`src/rtl/pipeline_run_controller.sv`:
```
// pipeline_run_controller
// Run-control and statistics block for the pipelined processor. It holds the
// core in reset for RESET_CYCLES edges after `reset` drops, then enables it and
// counts run cycles and retired instructions until a halt instruction commits
// or the cycle budget MAX_CYCLES expires.
//
// Optional feature macro: RUN_CTRL_BRANCH_STATS_EN
//   defined   -> branch_count counts taken branches seen while running
//   undefined -> branch_count is tied to zero, is_Branch_Taken is ignored
module pipeline_run_controller #(
    parameter int PC_WIDTH     = 10,
    parameter int IR_WIDTH     = 32,
    parameter int CNT_WIDTH    = 32,
    parameter int RESET_CYCLES = 4,
    parameter int MAX_CYCLES   = 1000,
    parameter int OPC_MSB      = 31,
    parameter int OPC_LSB      = 27,
    parameter logic [OPC_MSB-OPC_LSB:0] HALT_OPCODE = 5'b11111
) (
    input  logic                 clk,
    input  logic                 reset,
    input  logic                 commit_valid,
    input  logic [IR_WIDTH-1:0]  commit_ir,
    input  logic [PC_WIDTH-1:0]  commit_pc,
    input  logic                 is_Branch_Taken,
    output logic                 core_reset,
    output logic                 run,
    output logic [CNT_WIDTH-1:0] cycle_count,
    output logic [CNT_WIDTH-1:0] retired_count,
    output logic [PC_WIDTH-1:0]  last_pc,
    output logic                 done,
    output logic                 timeout,
    output logic [CNT_WIDTH-1:0] branch_count
);

    typedef enum logic [1:0] {
        HOLD      = 2'd0,
        RUN       = 2'd1,
        HALTED    = 2'd2,
        TIMED_OUT = 2'd3
    } state_t;

    // Hold counter only needs to reach RESET_CYCLES-1.
    localparam int HOLD_W = (RESET_CYCLES > 1) ? $clog2(RESET_CYCLES) : 1;
    localparam logic [HOLD_W-1:0]    HOLD_LAST   = HOLD_W'(RESET_CYCLES - 1);
    localparam logic [HOLD_W-1:0]    HOLD_ONE    = {{(HOLD_W-1){1'b0}}, 1'b1};
    localparam logic [CNT_WIDTH-1:0] CNT_ONE     = {{(CNT_WIDTH-1){1'b0}}, 1'b1};
    localparam logic [CNT_WIDTH-1:0] CYCLE_LIMIT = CNT_WIDTH'(MAX_CYCLES);

    // Counters stick at all-ones instead of wrapping.
    function automatic logic [CNT_WIDTH-1:0] sat_inc(input logic [CNT_WIDTH-1:0] v);
        return (&v) ? v : (v + CNT_ONE);
    endfunction

    state_t                state_q,         state_d;
    logic [HOLD_W-1:0]     hold_cnt_q,      hold_cnt_d;
    logic [CNT_WIDTH-1:0]  cycle_count_q,   cycle_count_d;
    logic [CNT_WIDTH-1:0]  retired_count_q, retired_count_d;
    logic [CNT_WIDTH-1:0]  branch_count_q,  branch_count_d;
    logic [PC_WIDTH-1:0]   last_pc_q,       last_pc_d;
    logic                  core_reset_q,    core_reset_d;
    logic                  run_q,           run_d;
    logic                  done_q,          done_d;
    logic                  timeout_q,       timeout_d;
    logic                  halt_commit;
    logic                  branch_inc;

    // Only the opcode field is decoded; the remaining instruction bits are
    // intentionally ignored.
    logic unused_inputs;
    assign unused_inputs = ^{commit_ir, is_Branch_Taken};

    assign halt_commit = commit_valid && (commit_ir[OPC_MSB:OPC_LSB] == HALT_OPCODE);

`ifdef RUN_CTRL_BRANCH_STATS_EN
    assign branch_inc = is_Branch_Taken;
`else
    assign branch_inc = 1'b0;
`endif

    // Next-state and next-output computation; every register holds by default.
    always_comb begin
        state_d         = state_q;
        hold_cnt_d      = hold_cnt_q;
        cycle_count_d   = cycle_count_q;
        retired_count_d = retired_count_q;
        branch_count_d  = branch_count_q;
        last_pc_d       = last_pc_q;
        core_reset_d    = core_reset_q;
        run_d           = run_q;
        done_d          = done_q;
        timeout_d       = timeout_q;

        case (state_q)
            HOLD: begin
                // The edge that sees the last hold count releases the core,
                // so core_reset is high for exactly RESET_CYCLES edges.
                if (hold_cnt_q == HOLD_LAST) begin
                    state_d      = RUN;
                    core_reset_d = 1'b0;
                    run_d        = 1'b1;
                end else begin
                    hold_cnt_d = hold_cnt_q + HOLD_ONE;
                end
            end

            RUN: begin
                cycle_count_d = sat_inc(cycle_count_q);
                if (commit_valid) begin
                    retired_count_d = sat_inc(retired_count_q);
                    last_pc_d       = commit_pc;
                end
                if (branch_inc) begin
                    branch_count_d = sat_inc(branch_count_q);
                end
                // A halt commit takes priority over a simultaneous budget expiry.
                if (halt_commit) begin
                    state_d = HALTED;
                    run_d   = 1'b0;
                    done_d  = 1'b1;
                end else if (cycle_count_d == CYCLE_LIMIT) begin
                    state_d   = TIMED_OUT;
                    run_d     = 1'b0;
                    done_d    = 1'b1;
                    timeout_d = 1'b1;
                end
            end

            HALTED, TIMED_OUT: begin
                // Terminal: everything frozen until reset.
            end

            default: begin
                state_d      = HOLD;
                hold_cnt_d   = '0;
                core_reset_d = 1'b1;
                run_d        = 1'b0;
                done_d       = 1'b0;
                timeout_d    = 1'b0;
            end
        endcase
    end

    // State and output registers with asynchronous reset to the hold condition.
    always_ff @(posedge clk or posedge reset) begin
        if (reset) begin
            state_q         <= HOLD;
            hold_cnt_q      <= '0;
            cycle_count_q   <= '0;
            retired_count_q <= '0;
            branch_count_q  <= '0;
            last_pc_q       <= '0;
            core_reset_q    <= 1'b1;
            run_q           <= 1'b0;
            done_q          <= 1'b0;
            timeout_q       <= 1'b0;
        end else begin
            state_q         <= state_d;
            hold_cnt_q      <= hold_cnt_d;
            cycle_count_q   <= cycle_count_d;
            retired_count_q <= retired_count_d;
            branch_count_q  <= branch_count_d;
            last_pc_q       <= last_pc_d;
            core_reset_q    <= core_reset_d;
            run_q           <= run_d;
            done_q          <= done_d;
            timeout_q       <= timeout_d;
        end
    end

    assign core_reset    = core_reset_q;
    assign run           = run_q;
    assign cycle_count   = cycle_count_q;
    assign retired_count = retired_count_q;
    assign last_pc       = last_pc_q;
    assign done          = done_q;
    assign timeout       = timeout_q;
    assign branch_count  = branch_count_q;

endmodule

```
`config.mk`:
```
export PLATFORM = ihp-sg13g2
export DESIGN_NAME = pipeline_run_controller
export DESIGN_NICKNAME = d
export VERILOG_FILES = /design/src/rtl/pipeline_run_controller.sv
export SDC_FILE = /design/constraint.sdc
export NUM_CORES = 1
export LEC_CHECK = 0
export ABC_AREA = 1
export BUFFER_PORTS_ARGS = -buffer_cell sg13g2_buf_4
export CAP_MARGIN = 10
export CORE_MARGIN = 20
export CORE_UTILIZATION = 45
export DETAILED_ROUTE_END_ITERATION = 10
export PLACE_DENSITY = 0.84
export RECOVER_POWER = 100
export SLEW_MARGIN = 10
export SYNTH_ARGS = -nofsm -noshare
export SYNTH_HDL_FRONTEND = slang
export SYNTH_SLANG_ARGS = --single-unit
```
`constraint.sdc`:
```
create_clock -name clk -period 3.9 [get_ports clk]
set_input_delay 0.585 -clock clk [delete_from_list [all_inputs] [get_ports clk]]
set_output_delay 0.585 -clock clk [all_outputs]
set_load 0.005 [all_outputs]
```
`ihp-sg13g2_excerpts/config.mk`:
```
# From ihp-sg13g2/config.mk (excerpt)
# The design's config.mk overrides what is set with ?=.
export DONT_USE_CELLS += \
sg13g2_lgcp_1 \
sg13g2_sighold \
sg13g2_slgcp_1 \
sg13g2_dfrbp_2
export MIN_ROUTING_LAYER    ?= Metal2
export MAX_ROUTING_LAYER    ?= Metal5
```
`ihp-sg13g2_excerpts/tech.lef`:
```
# From ihp-sg13g2/lef/sg13g2_tech.lef (excerpt)
LAYER Metal1
  TYPE ROUTING ;
  DIRECTION HORIZONTAL ;
  PITCH 0.42 ;
  WIDTH 0.16 ;
END Metal1
LAYER Metal2
  TYPE ROUTING ;
  DIRECTION VERTICAL ;
  PITCH 0.48 ;
  WIDTH 0.20 ;
END Metal2
LAYER Metal3
  TYPE ROUTING ;
  DIRECTION HORIZONTAL ;
  PITCH 0.42 ;
  WIDTH 0.20 ;
END Metal3
LAYER Metal4
  TYPE ROUTING ;
  DIRECTION VERTICAL ;
  PITCH 0.48 ;
  WIDTH 0.20 ;
END Metal4
LAYER Metal5
  TYPE ROUTING ;
  DIRECTION HORIZONTAL ;
  PITCH 0.42 ;
  WIDTH 0.20 ;
END Metal5
# From ihp-sg13g2/lef/sg13g2_stdcell.lef (excerpt)
SITE CoreSite
  CLASS CORE ;
  SIZE 0.48 BY 3.78 ;
END CoreSite
```
`ihp-sg13g2_excerpts/setRC.tcl`:
```
# From ihp-sg13g2/setRC.tcl (excerpt)
# kohm/um and pF/um, for estimates until the routed wires are extracted.
set_layer_rc -layer Metal2 -resistance 2.53519E-03 -capacitance 1.69121E-04
set_layer_rc -layer Metal3 -resistance 1.54329E-03 -capacitance 1.82832E-04
set_layer_rc -layer Metal4 -resistance 6.31424E-04 -capacitance 1.66454E-04
set_layer_rc -layer Metal5 -resistance 6.84051E-04 -capacitance 8.57431E-05
set_wire_rc -signal -resistance 2.07259E-03 -capacitance 1.73072E-04
set_wire_rc -clock -resistance 2.48603E-03 -capacitance 1.44812E-04
```
`ihp-sg13g2_excerpts/cells.lib`:
```
/* An excerpt, not the whole library; the values are those that the flow read. Cells: for some kinds
   of gate, the type with the most instances after synthesis (run 1). Some cells of the worst setup
   path after layout (run 1) are included. Delay tables are given for some arcs of that path, cut to
   the rows and columns near its slews and loads. Of an arc's conditions, only those that set its
   delay on the path are kept. Everything else is left out. */
/* ihp-sg13g2/lib/sg13g2_stdcell_typ_1p20V_25C.lib */
library (sg13g2_stdcell_typ_1p20V_25C) {
  delay_model : table_lookup;
  capacitive_load_unit (1,pf);
  leakage_power_unit : "1pW";
  time_unit : "1ns";
  voltage_unit : "1V";
  nom_temperature : 25;
  nom_voltage : 1.2;
  operating_conditions (sg13g2_stdcell_typ_1p20V_25C) {
    process : 1;
    temperature : 25;
    voltage : 1.2;
  }
  lu_table_template (TIMING_DELAY_7x7ds1) {
    variable_1 : input_net_transition;
    variable_2 : total_output_net_capacitance;
  }
  cell (sg13g2_a22oi_1) {
    area : 10.8486;
    pin (Y) {
      direction : "output";
      function : "!((A1*A2)+(B1*B2))";
      timing () {
        related_pin : "B2";
        timing_sense : negative_unate;
        timing_type : combinational;
        when : "(A1 * !A2)";
        cell_rise (TIMING_DELAY_7x7ds1) {
          index_1 ("0.0186, 0.0966");
          index_2 ("0.001, 0.0234");
          values ( \
            "0.0488768, 0.181292", \
            "0.0767183, 0.216653" \
          );
        }
      }
    }
    pin (A1) {
      direction : "input";
      capacitance : 0.00310361;
    }
    pin (A2) {
      direction : "input";
      capacitance : 0.00309569;
    }
    pin (B1) {
      direction : "input";
      capacitance : 0.00303787;
    }
    pin (B2) {
      direction : "input";
      capacitance : 0.00301539;
    }
  }
  cell (sg13g2_buf_1) {
    area : 7.2576;
    cell_leakage_power : 110.317;
    pin (X) {
      direction : "output";
      function : "A";
      timing () {
        related_pin : "A";
        timing_sense : positive_unate;
        timing_type : combinational;
        cell_fall (TIMING_DELAY_7x7ds1) {
          index_1 ("0.0186, 0.0966");
          index_2 ("0.001, 0.0234, 0.039");
          values ( \
            "0.0526983, 0.107891, 0.142774", \
            "0.0854813, 0.142136, 0.177085" \
          );
        }
      }
    }
    pin (A) {
      direction : "input";
      capacitance : 0.00226339;
    }
  }
  cell (sg13g2_dfrbpq_1) {
    area : 48.9888;
    cell_leakage_power : 510.516;
    pin (Q) {
      direction : "output";
      function : "IQ";
      timing () {
        related_pin : "CLK";
        timing_sense : non_unate;
        timing_type : rising_edge;
        cell_rise (TIMING_DELAY_7x7ds1) {
          index_1 ("0.0186, 0.0966, 0.174");
          index_2 ("0.0234, 0.039, 0.0648");
          values ( \
            "0.221556, 0.264872, 0.336742", \
            "0.259702, 0.303134, 0.374646", \
            "0.28525, 0.328671, 0.400172" \
          );
        }
      }
    }
    pin (CLK) {
      direction : "input";
      capacitance : 0.00276968;
    }
    pin (D) {
      direction : "input";
      capacitance : 0.00141962;
    }
    pin (RESET_B) {
      direction : "input";
      capacitance : 0.00508666;
    }
    ff (IQ,IQN) {
      clear : "RESET_B'";
      clocked_on : "CLK";
      next_state : "D";
    }
  }
  cell (sg13g2_inv_1) {
    area : 5.4432;
    cell_leakage_power : 63.0032;
    pin (Y) {
      direction : "output";
      function : "!(A)";
    }
    pin (A) {
      direction : "input";
      capacitance : 0.00286745;
    }
  }
  cell (sg13g2_nand2_1) {
    area : 7.2576;
    cell_leakage_power : 81.2456;
    pin (Y) {
      direction : "output";
      function : "!(A*B)";
      timing () {
        related_pin : "A";
        timing_sense : negative_unate;
        timing_type : combinational;
        cell_fall (TIMING_DELAY_7x7ds1) {
          index_1 ("0.0966, 0.174");
          index_2 ("0.001, 0.0234");
          values ( \
            "0.0529312, 0.165599", \
            "0.0657727, 0.201198" \
          );
        }
      }
    }
    pin (A) {
      direction : "input";
      capacitance : 0.00288593;
    }
    pin (B) {
      direction : "input";
      capacitance : 0.00297812;
    }
  }
  cell (sg13g2_nand4_1) {
    area : 10.8864;
    pin (Y) {
      direction : "output";
      function : "!(A*B*C*D)";
      timing () {
        related_pin : "A";
        timing_sense : negative_unate;
        timing_type : combinational;
        cell_fall (TIMING_DELAY_7x7ds1) {
          index_1 ("0.0966, 0.174, 0.3294");
          index_2 ("0.001, 0.0234, 0.039, 0.0648");
          values ( \
            "0.0832838, 0.269501, 0.392465, 0.595222", \
            "0.101703, 0.302745, 0.426483, 0.629321", \
            "0.128065, 0.362824, 0.492718, 0.69756" \
          );
        }
      }
    }
    pin (A) {
      direction : "input";
      capacitance : 0.00287103;
    }
    pin (B) {
      direction : "input";
      capacitance : 0.00301034;
    }
    pin (C) {
      direction : "input";
      capacitance : 0.00302907;
    }
    pin (D) {
      direction : "input";
      capacitance : 0.00299934;
    }
  }
  cell (sg13g2_nor3_2) {
    area : 16.3296;
    pin (Y) {
      direction : "output";
      function : "!(A+B+C)";
      timing () {
        related_pin : "C";
        timing_sense : negative_unate;
        timing_type : combinational;
        cell_rise (TIMING_DELAY_7x7ds1) {
          index_1 ("0.0186, 0.0966, 0.174, 0.3294, 0.6408");
          index_2 ("0.001, 0.0468, 0.078");
          values ( \
            "0.0462979, 0.253526, 0.390759", \
            "0.0695274, 0.282839, 0.420789", \
            "0.0837911, 0.313448, 0.451341", \
            "0.103388, 0.372808, 0.514885", \
            "0.131708, 0.469908, 0.631673" \
          );
        }
      }
    }
    pin (A) {
      direction : "input";
      capacitance : 0.00575969;
    }
    pin (B) {
      direction : "input";
      capacitance : 0.0057518;
    }
    pin (C) {
      direction : "input";
      capacitance : 0.00557185;
    }
  }
}
```
# --- After elaboration in Yosys (flattened, before gate mapping) ---
# Index checks and enable logic that the tools add are counted.
classes:
  add_sub_neg: 3
  mul: 0
  div: 0
  n_lt_le_gt_ge: 0
  eq_ne: 6
  shift: 0
  mux: 11
  n_bitwise: 3
  n_reduce_logical: 13
ops:
  columns: ["operator", "n"]
  rows:
  - ["32-bit by 1-bit adder with 32-bit output, second input constant", 2]
  - ["32-bit AND reduction", 2]
  - ["32-bit by 10-bit equality test with 1-bit output, second input constant", 1]
  - ["32-bit 2-to-1 mux", 1]
  - ["3-bit AND reduction", 3]
  - ["2-bit AND reduction", 4]
  - ["2-bit 2-to-1 mux", 3]
  - ["5-bit equality test, second input constant", 1]
  - ["1-bit 2-to-1 mux", 5]
  - ["2-bit one-hot mux with 2 select lines", 1]
  - ["2-bit nonzero test", 2]
  - ["3-bit != test, second input constant", 1]
  - ["1-bit inverter", 3]
  - ["2-bit by 1-bit adder with 2-bit output, second input constant", 1]
  - ["2-bit by 1-bit equality test with 1-bit output, second input constant", 1]
  - ["2-bit equality test, second input constant", 1]
  - ["2-bit logical NOT", 1]
  - ["2-bit != test, second input constant", 1]
  - ["1-bit one-hot mux with 2 select lines", 1]
  - ["1-bit logical AND", 1]
totals:
  regBits: 82
  latchBits: 0
  ram_bits: 0
  romBits: 0
  inputBits: 46
  output_inout_bits: 110
  word_cells: 45
  n_memories: 0

# --- Logic depth before layout (Yosys ltp) ---
# Gate-level depths: netlist (run 1).
depth:
  depth_word: 6
  mapped_depth: 25
  ltp_nobuf: 25

# --- Worst setup path before layout (run 1) ---
# OpenSTA, ideal clock, no wires.
synth_path:
  path_kind: "reg-to-reg"
  from: "register cycle_count_q[0] (netlist: cycle_count[0])"
  to: "register state_q[1]"
  setup_ns: 0.116
  arrival_ns: 2.568
  required_ns: 3.784
  path_slack_ns: 1.216
  path_stages_with_launch: 20
  n_path_buf: 0
  synth_period_minus_slack_ns: 2.684
  path_cell_list: "dfrbpq_1 -> nand2_2 -> nor3_2 -> nand4_1 -> nor3_2 -> nand4_1 -> nor3_2 -> nand4_1 -> nor3_2 -> nand3_1 -> nor2_2 -> nand3_1 -> nor2_2 -> nand2_2 -> xnor2_1 -> nor2_2 -> nand3_1 -> nand2_2 -> inv_2 -> nand2b_2"
synth_via:
  elab_chain_cells: 5
  word_cells_on_any_way: 6
  cone_classes: "add/sub: 1; eq/ne: 2; mux: 1; reduce/logical: 2"
synth_lines:
  columns: ["item", "line", "text"]
  rows:
  - ["start, declared", "57", "logic [CNT_WIDTH-1:0] cycle_count_q, cycle_count_d;"]
  - ["start signal, assigned", "160", "cycle_count_q <= cycle_count_d;"]
  - ["32-bit by 1-bit adder with 32-bit output / 32-bit AND reduction (equally long branches)", "52", "return (&v) ? v : (v + CNT_ONE);"]
  - ["32-bit 2-to-1 mux *", "52", null]
  - ["32-bit by 10-bit equality test with 1-bit output *", "121", "end else if (cycle_count_d == CYCLE_LIMIT) begin"]
  - ["3-bit != test (no line) *", null, null]
  - ["3-bit AND reduction (no line) *", null, null]
  - ["end signal, assigned", "158", "state_q <= state_d;"]
  - ["end, declared", "55", "state_t state_q, state_d;"]
# Every way passes the cells marked *; elsewhere a longest branch is shown, timed or not.
# A chain may end at the register's enable or synchronous reset.

# --- Final worst setup path (run 1) ---
layout_path:
  from: "register cycle_count_q[0] (netlist: cycle_count[0])"
  to: "register cycle_count_q[9] (netlist: cycle_count[9])"
layout_via:
  elab_chain_cells: 2
  word_cells_on_any_way: 3
  cone_classes: "add/sub: 1; mux: 1; reduce/logical: 1"
layout_lines:
  columns: ["item", "line"]
  rows:
  - ["32-bit by 1-bit adder with 32-bit output / 32-bit AND reduction (equally long branches)", "52"]
  - ["32-bit 2-to-1 mux *", "52"]
# Marks and branches as above.

# --- Use of the excerpt's cells after synthesis (run 1) ---
synth_cells_by_type:
  columns: ["cell_type", "n", "total_area_um2"]
  rows:
  - ["dfrbpq_1", 82, 4017.1]
  - ["inv_1", 71, 386.5]
  - ["nand2_1", 62, 450.0]
  - ["buf_1", 38, 275.8]
  - ["a22oi_1", 26, 282.1]
  - ["nand4_1", 12, 130.6]
  - ["nor3_2", 5, 81.6]
  - ["types not in the excerpt (19)", 170, 1790.8]
  - ["total", 466, 7414.5]

# --- Cell delays on the worst setup path of the routed design (run 1) ---
# Extracted parasitics: loads include the wires, and delays are computed at the effective capacitance, not at the whole load.
layout_launch:
  path_kind: "reg-to-reg"
  launch_clk_at_ns: 0.3361
layout_path_arcs:
  columns: ["cell_type", "pins", "edge_in_out", "wire_delay_in_ns", "input_transition_ns", "fanout", "load_pF", "cell_delay_ns"]
  rows:
  - ["dfrbpq_1", "CLK->Q", "rise->rise", 0.0000, 0.0370, 6, 0.0264, 0.2387]
  - ["nand2_1", "A->Y", "rise->fall", 0.0004, 0.1130, 2, 0.0098, 0.1019]
  - ["nor3_2", "C->Y", "fall->rise", 0.0000, 0.0798, 4, 0.0220, 0.1617]
  - ["nand4_1", "A->Y", "rise->fall", 0.0004, 0.1715, 5, 0.0234, 0.3018]
  - ["nor3_2", "C->Y", "fall->rise", 0.0003, 0.2870, 2, 0.0098, 0.1477]
  - ["nand4_1", "A->Y", "rise->fall", 0.0000, 0.1339, 4, 0.0210, 0.2645]
  - ["nor3_2", "C->Y", "fall->rise", 0.0003, 0.2629, 4, 0.0177, 0.1870]
  - ["nand4_1", "A->Y", "rise->fall", 0.0002, 0.1700, 4, 0.0240, 0.3052]
  - ["nor3_2", "C->Y", "fall->rise", 0.0005, 0.2922, 5, 0.0228, 0.2223]
  - ["nand3_1", "A->Y", "rise->fall", 0.0003, 0.2045, 3, 0.0154, 0.2013]
  - ["nor2_2", "B->Y", "fall->rise", 0.0002, 0.1715, 2, 0.0075, 0.0904]
  - ["nand3_1", "A->Y", "rise->fall", 0.0000, 0.0721, 5, 0.0192, 0.1784]
  - ["nor3_1", "C->Y", "fall->rise", 0.0002, 0.1797, 2, 0.0118, 0.2035]
  - ["nor2_1", "B->Y", "rise->fall", 0.0002, 0.1948, 6, 0.0312, 0.1834]
  - ["buf_4", "A->X", "fall->fall", 0.0001, 0.1339, 8, 0.0348, 0.1356]
  - ["buf_1", "A->X", "fall->fall", 0.0006, 0.0432, 5, 0.0220, 0.1150]
  - ["buf_1", "A->X", "fall->fall", 0.0001, 0.0761, 6, 0.0252, 0.1370]
  - ["a22oi_1", "B2->Y", "fall->rise", 0.0001, 0.0843, 1, 0.0034, 0.0875]
layout_capture:
  arrival_ns: 3.6028
  required_ns: 4.1049
  path_slack_ns: 0.5021

==> flow_summary.toml, run 1 <==
[grt]
grt_pass1_vias = 3420
antenna_found_initial = 0
grt_pass1_wl_mm = 23.3
grt.total_usage = 0.0724
grt_overflow = 0
grt_max_degree = 17

[cells_and_area]
antenna-diode-count = 0
multi_input_area_um2 = 2690
area.growth.synth_to_final_pct = 26.2
seqCellArea_um2 = 4020
final_nets = 642
fill_cells = 810
drive_above_1_share = 0.0789

[drt]
drt-pass1-iter-count = 4
first_iter_violations = 189
vias = 3414
vias_per_cell = 5.62
ant_nets = 0
drc_errors = 0
wl_mm = 14.8
avgRoutedWirePerCell_um = 24.3

[clock_network]
postCtsSetupBuffers = 0
clock-sinks = 82
clk_path_buf_depth = 2
cts_hold_buf = 0
cts_buffers = 17
clk_latency_ns = 0.34
cts-htree-levels = 4
tritoncts = "done"
clk_pin_slew_ns = 0.04
cts_resized = 0
cts_root_buf = "buf_4"

[floorplan]
fp.dieArea_um2 = 28300
taps = 0
io-pin-count = 156
core_um2 = 16000
std_cell_rows = 33
die_h_um = 168
die_w_um = 168
start_util = 0.464

[run]
drv_cap = 0

[synthesis]
yosysMostFrequentCell = "dfrbpq_1"
syn_inst = 466
ys_ff_latch = 82
yosys.cell_types.count = 26
yosysTopAreaCell = "dfrbpq_1"
synthTopCellsByCount = "82 x dfrbpq_1, 71 x inv_1, 62 x nand2_1"
synthTopCellsByArea = "dfrbpq_1 54%, nand2_1 6.1%, xnor2_1 5.3%"
synth_top_area_frac = 0.542
yosysSeqAreaShare = 0.542
ys.warnings.count = 1
syn_area_per_cell_um2 = 15.9
ys.flop_type = "dfrbpq_1"
syn-cell-area_um2 = 7420

[power_and_ir_drop]
powerDensity_nw_per_um2 = 181
ir_worst_vdd_mv = 1.39
p_clk_frac = 0.323
power_frac_comb = 0.016
p_leak_nw = 471
cell_internal_pwr_w = 0.00145
switchingPower_w = 0.000244
seq_power_share = 0.660
swShare = 0.144

[critical_path]
cp_max_fo = 8
criticalPathCategory = "reg2reg"
critPathLaunchType = "register"
arrival_ns = 3.60
crit_path_end_kind = "register"
required_ns = 4.10

[sta]
min_period_over_period = 0.871
drv_slew = 0
hold_violations = 0
maxSlewHeadroom = 0.876
max_clock_freq_ghz = 0.294
period_needed_ns = 3.40
fin_worst_skew_ns = 0.00576
tightest_slew_ns = 0.311
drv_fanout = 1
setup_viol = 0
tns_ns = 0
layout_setup_ws_ns = 0.502
rsz0062_at_grt = "false"

[placement]
gp_congestion = 0.550
pre_cts_ws_ns = 0.527
dp_hpwl_mm = 11.9
io_buffers = 95

[outcome]
violations = "fanout limit"
outcome = "complete, but fails checks"

[hold_path]
hold_path_class = "reg2reg"
==> worst paths after layout <==
path / endpoint / slack [ns] / startpoint / depth (start not counted)
worst max-delay path: cycle_count[9]$_DFFE_PP0P_ / 0.50 / cycle_count[0]$_DFFE_PP0P_ / 17
worst min-delay path: core_reset$_DFFE_PP1P_ / 0.28 / core_reset$_DFFE_PP1P_ / 2
worst max register to register: cycle_count[9]$_DFFE_PP0P_ / 0.50 / cycle_count[0]$_DFFE_PP0P_ / 17
worst min register to register: core_reset$_DFFE_PP1P_ / 0.28 / core_reset$_DFFE_PP1P_ / 2
max in group asynchronous: cycle_count[6]$_DFFE_PP0P_ / 2.44 / reset / 5
min in group asynchronous: retired_count[7]$_DFFE_PP0P_ / 0.66 / reset / 2
==> power by group through the flow <==
| stage | combinational (W) | clock, W | sequential [W] |
|---|---|---|---|
| after floorplan | 0.0000171 | 0 | 0.00113 |
| after global placement | 0.0000254 | 0 | 0.00113 |
| after detailed placement | 0.0000263 | 0 | 0.00113 |
| after CTS | 0.0000263 | 0.000557 | 0.00112 |
| after global routing | 0.0000314 | 0.000592 | 0.00111 |
| final | 0.0000275 | 0.000547 | 0.00112 |
==> final cells by class <==
cell class                      count  area share
Sequential cell                    82       0.429
Multi-Input combinational cell    271       0.287
Timing Repair Buffer              118       0.165
Inverter                           74      0.0436
Clock buffer                       17      0.0419
Tie cell                           32      0.0248
Clock inverter                     14     0.00814
==> layer usage <==
| metal | track usage | vias up | part of all wire | routed length [um] |
|---|---|---|---|---|
| Metal3 | 0.105 | 61 | 0.42 | 6210 |
| Metal5 | 0 | - | 0 | 0 |
| Metal2 | 0.195 | 1574 | 0.56 | 8270 |
| Metal1 | - | 1779 | - | - |
| Metal4 | 0.000161 | 0 | 0.022 | 320 |
==> cell families after synthesis <==
group	after synthesis	synth area share
and+or+nand+nor	176	0.205
buffers and inverters	112	0.0923
DFF	82	0.542
AOI/OAI and AO/OA	50	0.0674
xor gates and xnor gates	35	0.0685
muxes	10	0.0245
other	1	0.000979
==> per-stage QoR <==
stage               hold slack, ns  utilization  instance area [um2]  power, W  cells
finish                       0.281        0.586                 9360   0.00169    608
global route                 0.306        0.586                 9360   0.00174    608
CTS                          0.294        0.587                 9390   0.00170    608
detailed placement           0.283        0.558                 8920   0.00115    577
global placement             0.277        0.558                 8920   0.00115    577
floorplan                    0.267            -                 7640   0.00115    497
==> registers in the layout, summed over array words and instances (netlist names), 2 cells and up <==
signal,count
cycle_count,32
last_pc,10
hold_cnt_q,2
retired_count,32
state_q,2
==> critical path, cell delays in order (launching register included) <==
cell and delay (ns):
dfrbpq_1 0.24, nand2_1 0.10, nor3_2 0.16, nand4_1 0.30
nor3_2 0.15, nand4_1 0.26, nor3_2 0.19, nand4_1 0.31
nor3_2 0.22, nand3_1 0.20, nor2_2 0.09, nand3_1 0.18
nor3_1 0.20, nor2_1 0.18, buf_4 0.14, buf_1 0.11
buf_1 0.14, a22oi_1 0.09
==> cells in the final DEF, fill, tap and decap left out, drive strengths merged, types with 3 or more instances in the layout <==
| cell type | count |
|---|---|
| nand2 | 65 |
| mux2 | 10 |
| tielo | 32 |
| nor2 | 40 |
| xor2 | 8 |
| nor4 | 3 |
| nor3 | 17 |
| dfrbpq | 82 |
| a21oi | 17 |
| nand2b | 4 |
| a22oi | 26 |
| buf | 57 |
| xnor2 | 27 |
| o21ai | 7 |
| nor2b | 7 |
| inv | 88 |
| nand3 | 22 |
| dlygate4sd2 | 78 |
| and2 | 4 |
| nand4 | 12 |
(Power assumes the default switching activity.)
==> inputs of run 2 (changes only) <==
==> constraint.sdc (replaced) <==
create_clock -name clk -period 3.05 [get_ports clk]
set_input_delay 0.4575 -clock clk [delete_from_list [all_inputs] [get_ports clk]]
set_output_delay 0.4575 -clock clk [all_outputs]
set_load 0.005 [all_outputs]
==> run 2 against run 1 <==
  * The flow still finishes with violations (fanout limit)
  * Sequential share of layout area shrank 0.51 points
  * Worst setup slack got worse by 0.38 ns
  * Clock power up 28%
  * Non-clock buffer count is 12 higher
  * Total power is 28% higher
  * Sequential cell count unchanged
  * Via count increased by 1.6%
  * Final area increased by 1.2%
  * Largest power group unchanged
==> flow_summary.toml, run 2 (same netlist as run 1, synthesis figures left out) <==
[drt]
wl_mm = 15.1
drt-pass1-iter-count = 4
vias_per_cell = 5.60
ant_nets = 0
drc_errors = 0
first_iter_violations = 173
vias = 3470
avgRoutedWirePerCell_um = 24.4

[critical_path]
required_ns = 3.25
crit_start = "cycle_count[1]$_DFFE_PP0P_"
path_common_cell = "nor3_2"
arrival_ns = 3.13
criticalPathCategory = "reg2reg"
critPathLaunchType = "register"
cpPeakStageDelay_ns = 0.24
crit_slowest_cell = "dfrbpq_1"
r2r-start = "cycle_count[1]$_DFFE_PP0P_"
crit_path_end_kind = "register"
crit_chain = "nand2_2 > nor3_2 > nand4_1 > nor3_2 > nand4_1 > nor3_2 > nand4_1 > nor3_2 > nand4_1 > buf_4 > nor3_2 > nand3_1 > a21oi_1 > nand2_1 > nor2_2 > nand3_1 > o21ai_1"
r2r_slack_ns = 0.12
cp_max_fo = 5

[sta]
fin_worst_skew_ns = 0.00358
period_needed_ns = 2.93
tns_ns = 0
hold_ws_ns = 0.288
drv_fanout = 1
max_clock_freq_ghz = 0.341
tightest_slew_ns = 0.373
setup_viol = 0
hold_violations = 0
min_period_over_period = 0.961
drv_slew = 0
maxSlewHeadroom = 0.851

[floorplan]
io-pin-count = 156
core_um2 = 16000
std_cell_rows = 33
die_w_um = 168
fp.dieArea_um2 = 28300
die_h_um = 168
taps = 0
start_util = 0.464

[clock_network]
clk_latency_ns = 0.34
cts_root_buf = "buf_4"
cts_buffers = 17
clk_path_buf_depth = 2
cts-htree-levels = 4
clk_pin_slew_ns = 0.04
cts_resized = 0
tritoncts = "done"
clock-sinks = 82

[run]
drv_cap = 0

[cells_and_area]
final_cell_mix = "85 x inv_1, 82 x dfrbpq_1, 78 x dlygate4sd2_1"
final_common_cell = "inv_1"
fin_util = 0.593
antenna-diode-count = 0
area.growth.synth_to_final_pct = 27.7
final_nets = 654
drive_above_1_share = 0.0855

[power_and_ir_drop]
powerDensity_nw_per_um2 = 228
p_leak_nw = 465
ir_worst_vdd_mv = 2.11
total_power_w = 0.00216

[outcome]
violations = "fanout limit"
outcome = "complete, but fails checks"

[grt]
grt_max_degree = 17
antenna_found_initial = 0
grt_pass1_vias = 3508
grt.total_usage = 0.0721
grt_pass1_wl_mm = 23.1
grt_overflow = 0

[placement]
io_buffers = 95
dp_hpwl_mm = 11.9
gp_congestion = 0.549

[hold_path]
hp-start = "core_reset$_DFFE_PP1P_"
hold_path_class = "reg2reg"
==> run 2: final cells by class <==
class	instances	area, um2
clock buffer	17	392
inverter	74	408
sequential	82	4020
timing repair buffer	130	1640
tie	32	232
multi-input combinational	271	2710
fill	802	6510
clock inverter	14	76.2
==> run 2: critical path: cells and delay by family (launching register included) <==
| family | cells | cell delay (ns) |
|---|---|---|
| buf+inv | 1 | 0.12 |
| compound gates | 2 | 0.27 |
| flops | 1 | 0.24 |
| simple gates | 14 | 2.17 |
==> run 2: per-layer routing <==
metal	up-vias	routed length, um	global-route usage
Metal1	1810	-	-
Metal2	1549	8310	0.193
Metal3	109	6240	0.105
Metal4	2	552	0.000645
Metal5	-	1	0
==> run 2: timing repair <==
item / CTS / global route
hold buffers: 0 / 0
endpoints found under the setup margin: 0 / 28
setup buffers: 0 / 9
==> run 2: report_power, final <==
part / total, W / switching [W] / internal [W]
registers: 0.00143 / 0 / 0.00143
logic: 0.0000349 / 0.0000223 / 0.0000125
clock network: 0.000700 / 0.000290 / 0.000410
total: 0.00216 / 0.000312 / 0.00185
==> run 2: through the flow <==
step | cells | instance area [um2] | setup slack [ns]
2_1_floorplan | 497 | 7640 | 0.366
3_3_place_gp | 580 | 8930 | 0.350
3_5_place_dp | 580 | 8930 | 0.196
4_1_cts | 611 | 9400 | 0.180
5_1_grt | 620 | 9470 | -0.116
6_report | 620 | 9470 | 0.120
==> run 2: worst paths after layout <==
path | to | cells past startpoint
setup reg to reg | timeout$_DFFE_PP0P_ | 17
setup / recovery | timeout$_DFFE_PP0P_ | 17
max in group asynchronous | cycle_count[4]$_DFFE_PP0P_ | 5
min in group asynchronous | retired_count[6]$_DFFE_PP0P_ | 2
hold / removal | core_reset$_DFFE_PP1P_ | 2
hold reg to reg | core_reset$_DFFE_PP1P_ | 2
==> inputs of run 3 (changes only) <==
--- a/config.mk
+++ b/config.mk
@@ -6,14 +6,15 @@
 export NUM_CORES = 1
 export LEC_CHECK = 0
 export ABC_AREA = 1
-export BUFFER_PORTS_ARGS = -buffer_cell sg13g2_buf_4
 export CAP_MARGIN = 10
 export CORE_MARGIN = 20
 export CORE_UTILIZATION = 45
 export DETAILED_ROUTE_END_ITERATION = 10
-export PLACE_DENSITY = 0.84
+export DONT_BUFFER_PORTS = 1
+export MAX_ROUTING_LAYER = Metal4
+export PLACE_DENSITY = 0.72
 export RECOVER_POWER = 100
-export SLEW_MARGIN = 10
+export SLEW_MARGIN = 25
 export SYNTH_ARGS = -nofsm -noshare
 export SYNTH_HDL_FRONTEND = slang
 export SYNTH_SLANG_ARGS = --single-unit
==> run 3 against run 2 <==
  * Clock-buffer cell count did not move
  * The flow still finishes with violations (fanout limit)
  * First-iteration DRC count fell by 25%
  * Clock skew rose by 0.0064 ns
  * Largest power group unchanged
  * Final area fell by 13%
==> flow_summary.toml, run 3 (same netlist as run 1, synthesis figures left out) <==
[sta]
tightest_slew_ns = 0.328
period_needed_ns = 2.88
min_period_over_period = 0.944
hold_ws_ns = 0.252
hold_violations = 0
setup_viol = 0
maxSlewHeadroom = 0.869
drv_slew = 0
drv_fanout = 1
tns_ns = 0
fin_worst_skew_ns = 0.00996
max_clock_freq_ghz = 0.347

[drt]
drt-pass1-iter-count = 4
ant_nets = 0
drc_errors = 0
wl_mm = 14.1
avgRoutedWirePerCell_um = 26.2
vias = 3112
vias_per_cell = 5.78
first_iter_violations = 129

[cells_and_area]
area.growth.synth_to_final_pct = 10.8
antenna-diode-count = 0
final_nets = 572
final_common_cell = "inv_1"
final_cells = 538
fin_util = 0.514
drive_above_1_share = 0.0799
final_area_um2 = 8220
final_cell_mix = "85 x inv_1, 80 x dfrbpq_1, 61 x nand2_1"

[clock_network]
cts_root_buf = "buf_4"
clk_latency_ns = 0.34
clk_pin_slew_ns = 0.03
cts-htree-levels = 4
clock-sinks = 82
cts_buffers = 17
tritoncts = "done"
clk_path_buf_depth = 2

[critical_path]
path_buf_inv = 3
crit_slowest_cell = "dfrbpq_2"
criticalPathCategory = "reg2reg"
cp_max_fo = 6
crit_start = "cycle_count[0]$_DFFE_PP0P_"
arrival_ns = 3.09
critPathLaunchType = "register"
r2r-start = "cycle_count[0]$_DFFE_PP0P_"
required_ns = 3.27
crit_chain = "nand2_2 > nor3_2 > nand4_1 > nor3_2 > nand4_1 > nor3_2 > nand4_1 > nor3_2 > nand3_1 > nor2_2 > nand3_1 > buf_4 > nor2_2 > nand2_2 > xnor2_1 > nor2_2 > nand3_1 > buf_4 > nand2_2 > inv_2 > nand2b_2"
path_common_cell = "nor3_2"
cp_top_family = "simple AND/OR/NAND/NOR gates"
crit_path_end_kind = "register"
cpPeakStageDelay_ns = 0.23

[placement]
placed_area_um2 = 7570
io_buffers = 0
gp_congestion = 0.688
dp_hpwl_mm = 11.1
dp_cells = 487

[hold_path]
hp-start = "commit_pc[7]"
hold_path_class = "in2reg"

[floorplan]
taps = 0
io-pin-count = 156
std_cell_rows = 33
fp.dieArea_um2 = 28300
core_um2 = 16000
start_util = 0.464
die_h_um = 168
die_w_um = 168

[grt]
grt_pass1_vias = 3202
grt_overflow = 0
grt_pass1_wl_mm = 21.8
antenna_found_initial = 0
grt_max_degree = 17
grt.total_usage = 0.0948

[power_and_ir_drop]
powerDensity_nw_per_um2 = 261
ir_worst_vdd_mv = 3.88
p_leak_nw = 527

[outcome]
violations = "fanout limit"
outcome = "complete, but fails checks"

[run]
drv_cap = 0
==> run 3: changes by cell type in the layout (fill, tap and decap cells not counted), sizes merged <==
cell	before	now
dlygate4sd2	78	0
buf	69	65
==> run 3: per-layer routing <==
| metal | global-route usage | vias to the layer above | routed length, um |
|---|---|---|---|
| Metal1 | - | 1642 | - |
| Metal2 | 0.170 | 1405 | 7520 |
| Metal3 | 0.110 | 65 | 6330 |
| Metal4 | 0 | 0 | 266 |
| Metal5 | - | - | 0 |
==> run 3: layout make-up <==
class	count	area, um2
fill	888	7770
sequential	82	4020
multi-input combinational	271	2720
inverter	74	408
clock buffer	17	392
timing repair buffer	48	365
tie	32	232
clock inverter	14	76.2
==> run 3: metrics by stage <==
step / power [W] / setup WS, ns
2_1_floorplan: 0.00147 / 0.366
3_3_place_gp: 0.00146 / 0.293
3_5_place_dp: 0.00146 / 0.181
4_1_cts: 0.00216 / 0.161
5_1_grt: 0.00221 / -0.125
6_report: 0.00215 / 0.172
==> run 3: worst register-to-register path, delay by kind of cell, from the launching register on <==
family                 cells  stage delay (ns)
AND/OR/NAND/NOR           17             2.13
flip-flops                 1             0.23
buffers and inverters      3             0.25
XOR/XNOR                   1             0.13
==> run 3: path summary, 6_finish.rpt <==
path / end / depth (start not counted) / slack [ns]
worst max register to register: done$_DFFE_PP0P_ / 21 / 0.17
min in group asynchronous: retired_count[13]$_DFFE_PP0P_ / 1 / 0.40
worst min register to register: hold_cnt_q[0]$_DFFE_PP0P_ / 2 / 0.31
max in group asynchronous: cycle_count[14]$_DFFE_PP0P_ / 4 / 1.90
worst max-delay path: done$_DFFE_PP0P_ / 21 / 0.17
worst min-delay path: last_pc[7]$_DFFE_PP0P_ / 1 / 0.25
==> run 3: where the power goes <==
| part | switching (W) | internal (W) | total [W] |
|---|---|---|---|
| logic | 0.0000202 | 0.00000272 | 0.0000230 |
| clock network | 0.000288 | 0.000409 | 0.000698 |
| registers | 0 | 0.00143 | 0.00143 |
==> run 3: repair_timing <==
action	4_1_cts	5_1_grt
gates resized for setup	0	5
setup endpoints to repair	0	18
hold buffers	0	0
setup buffers	0	20
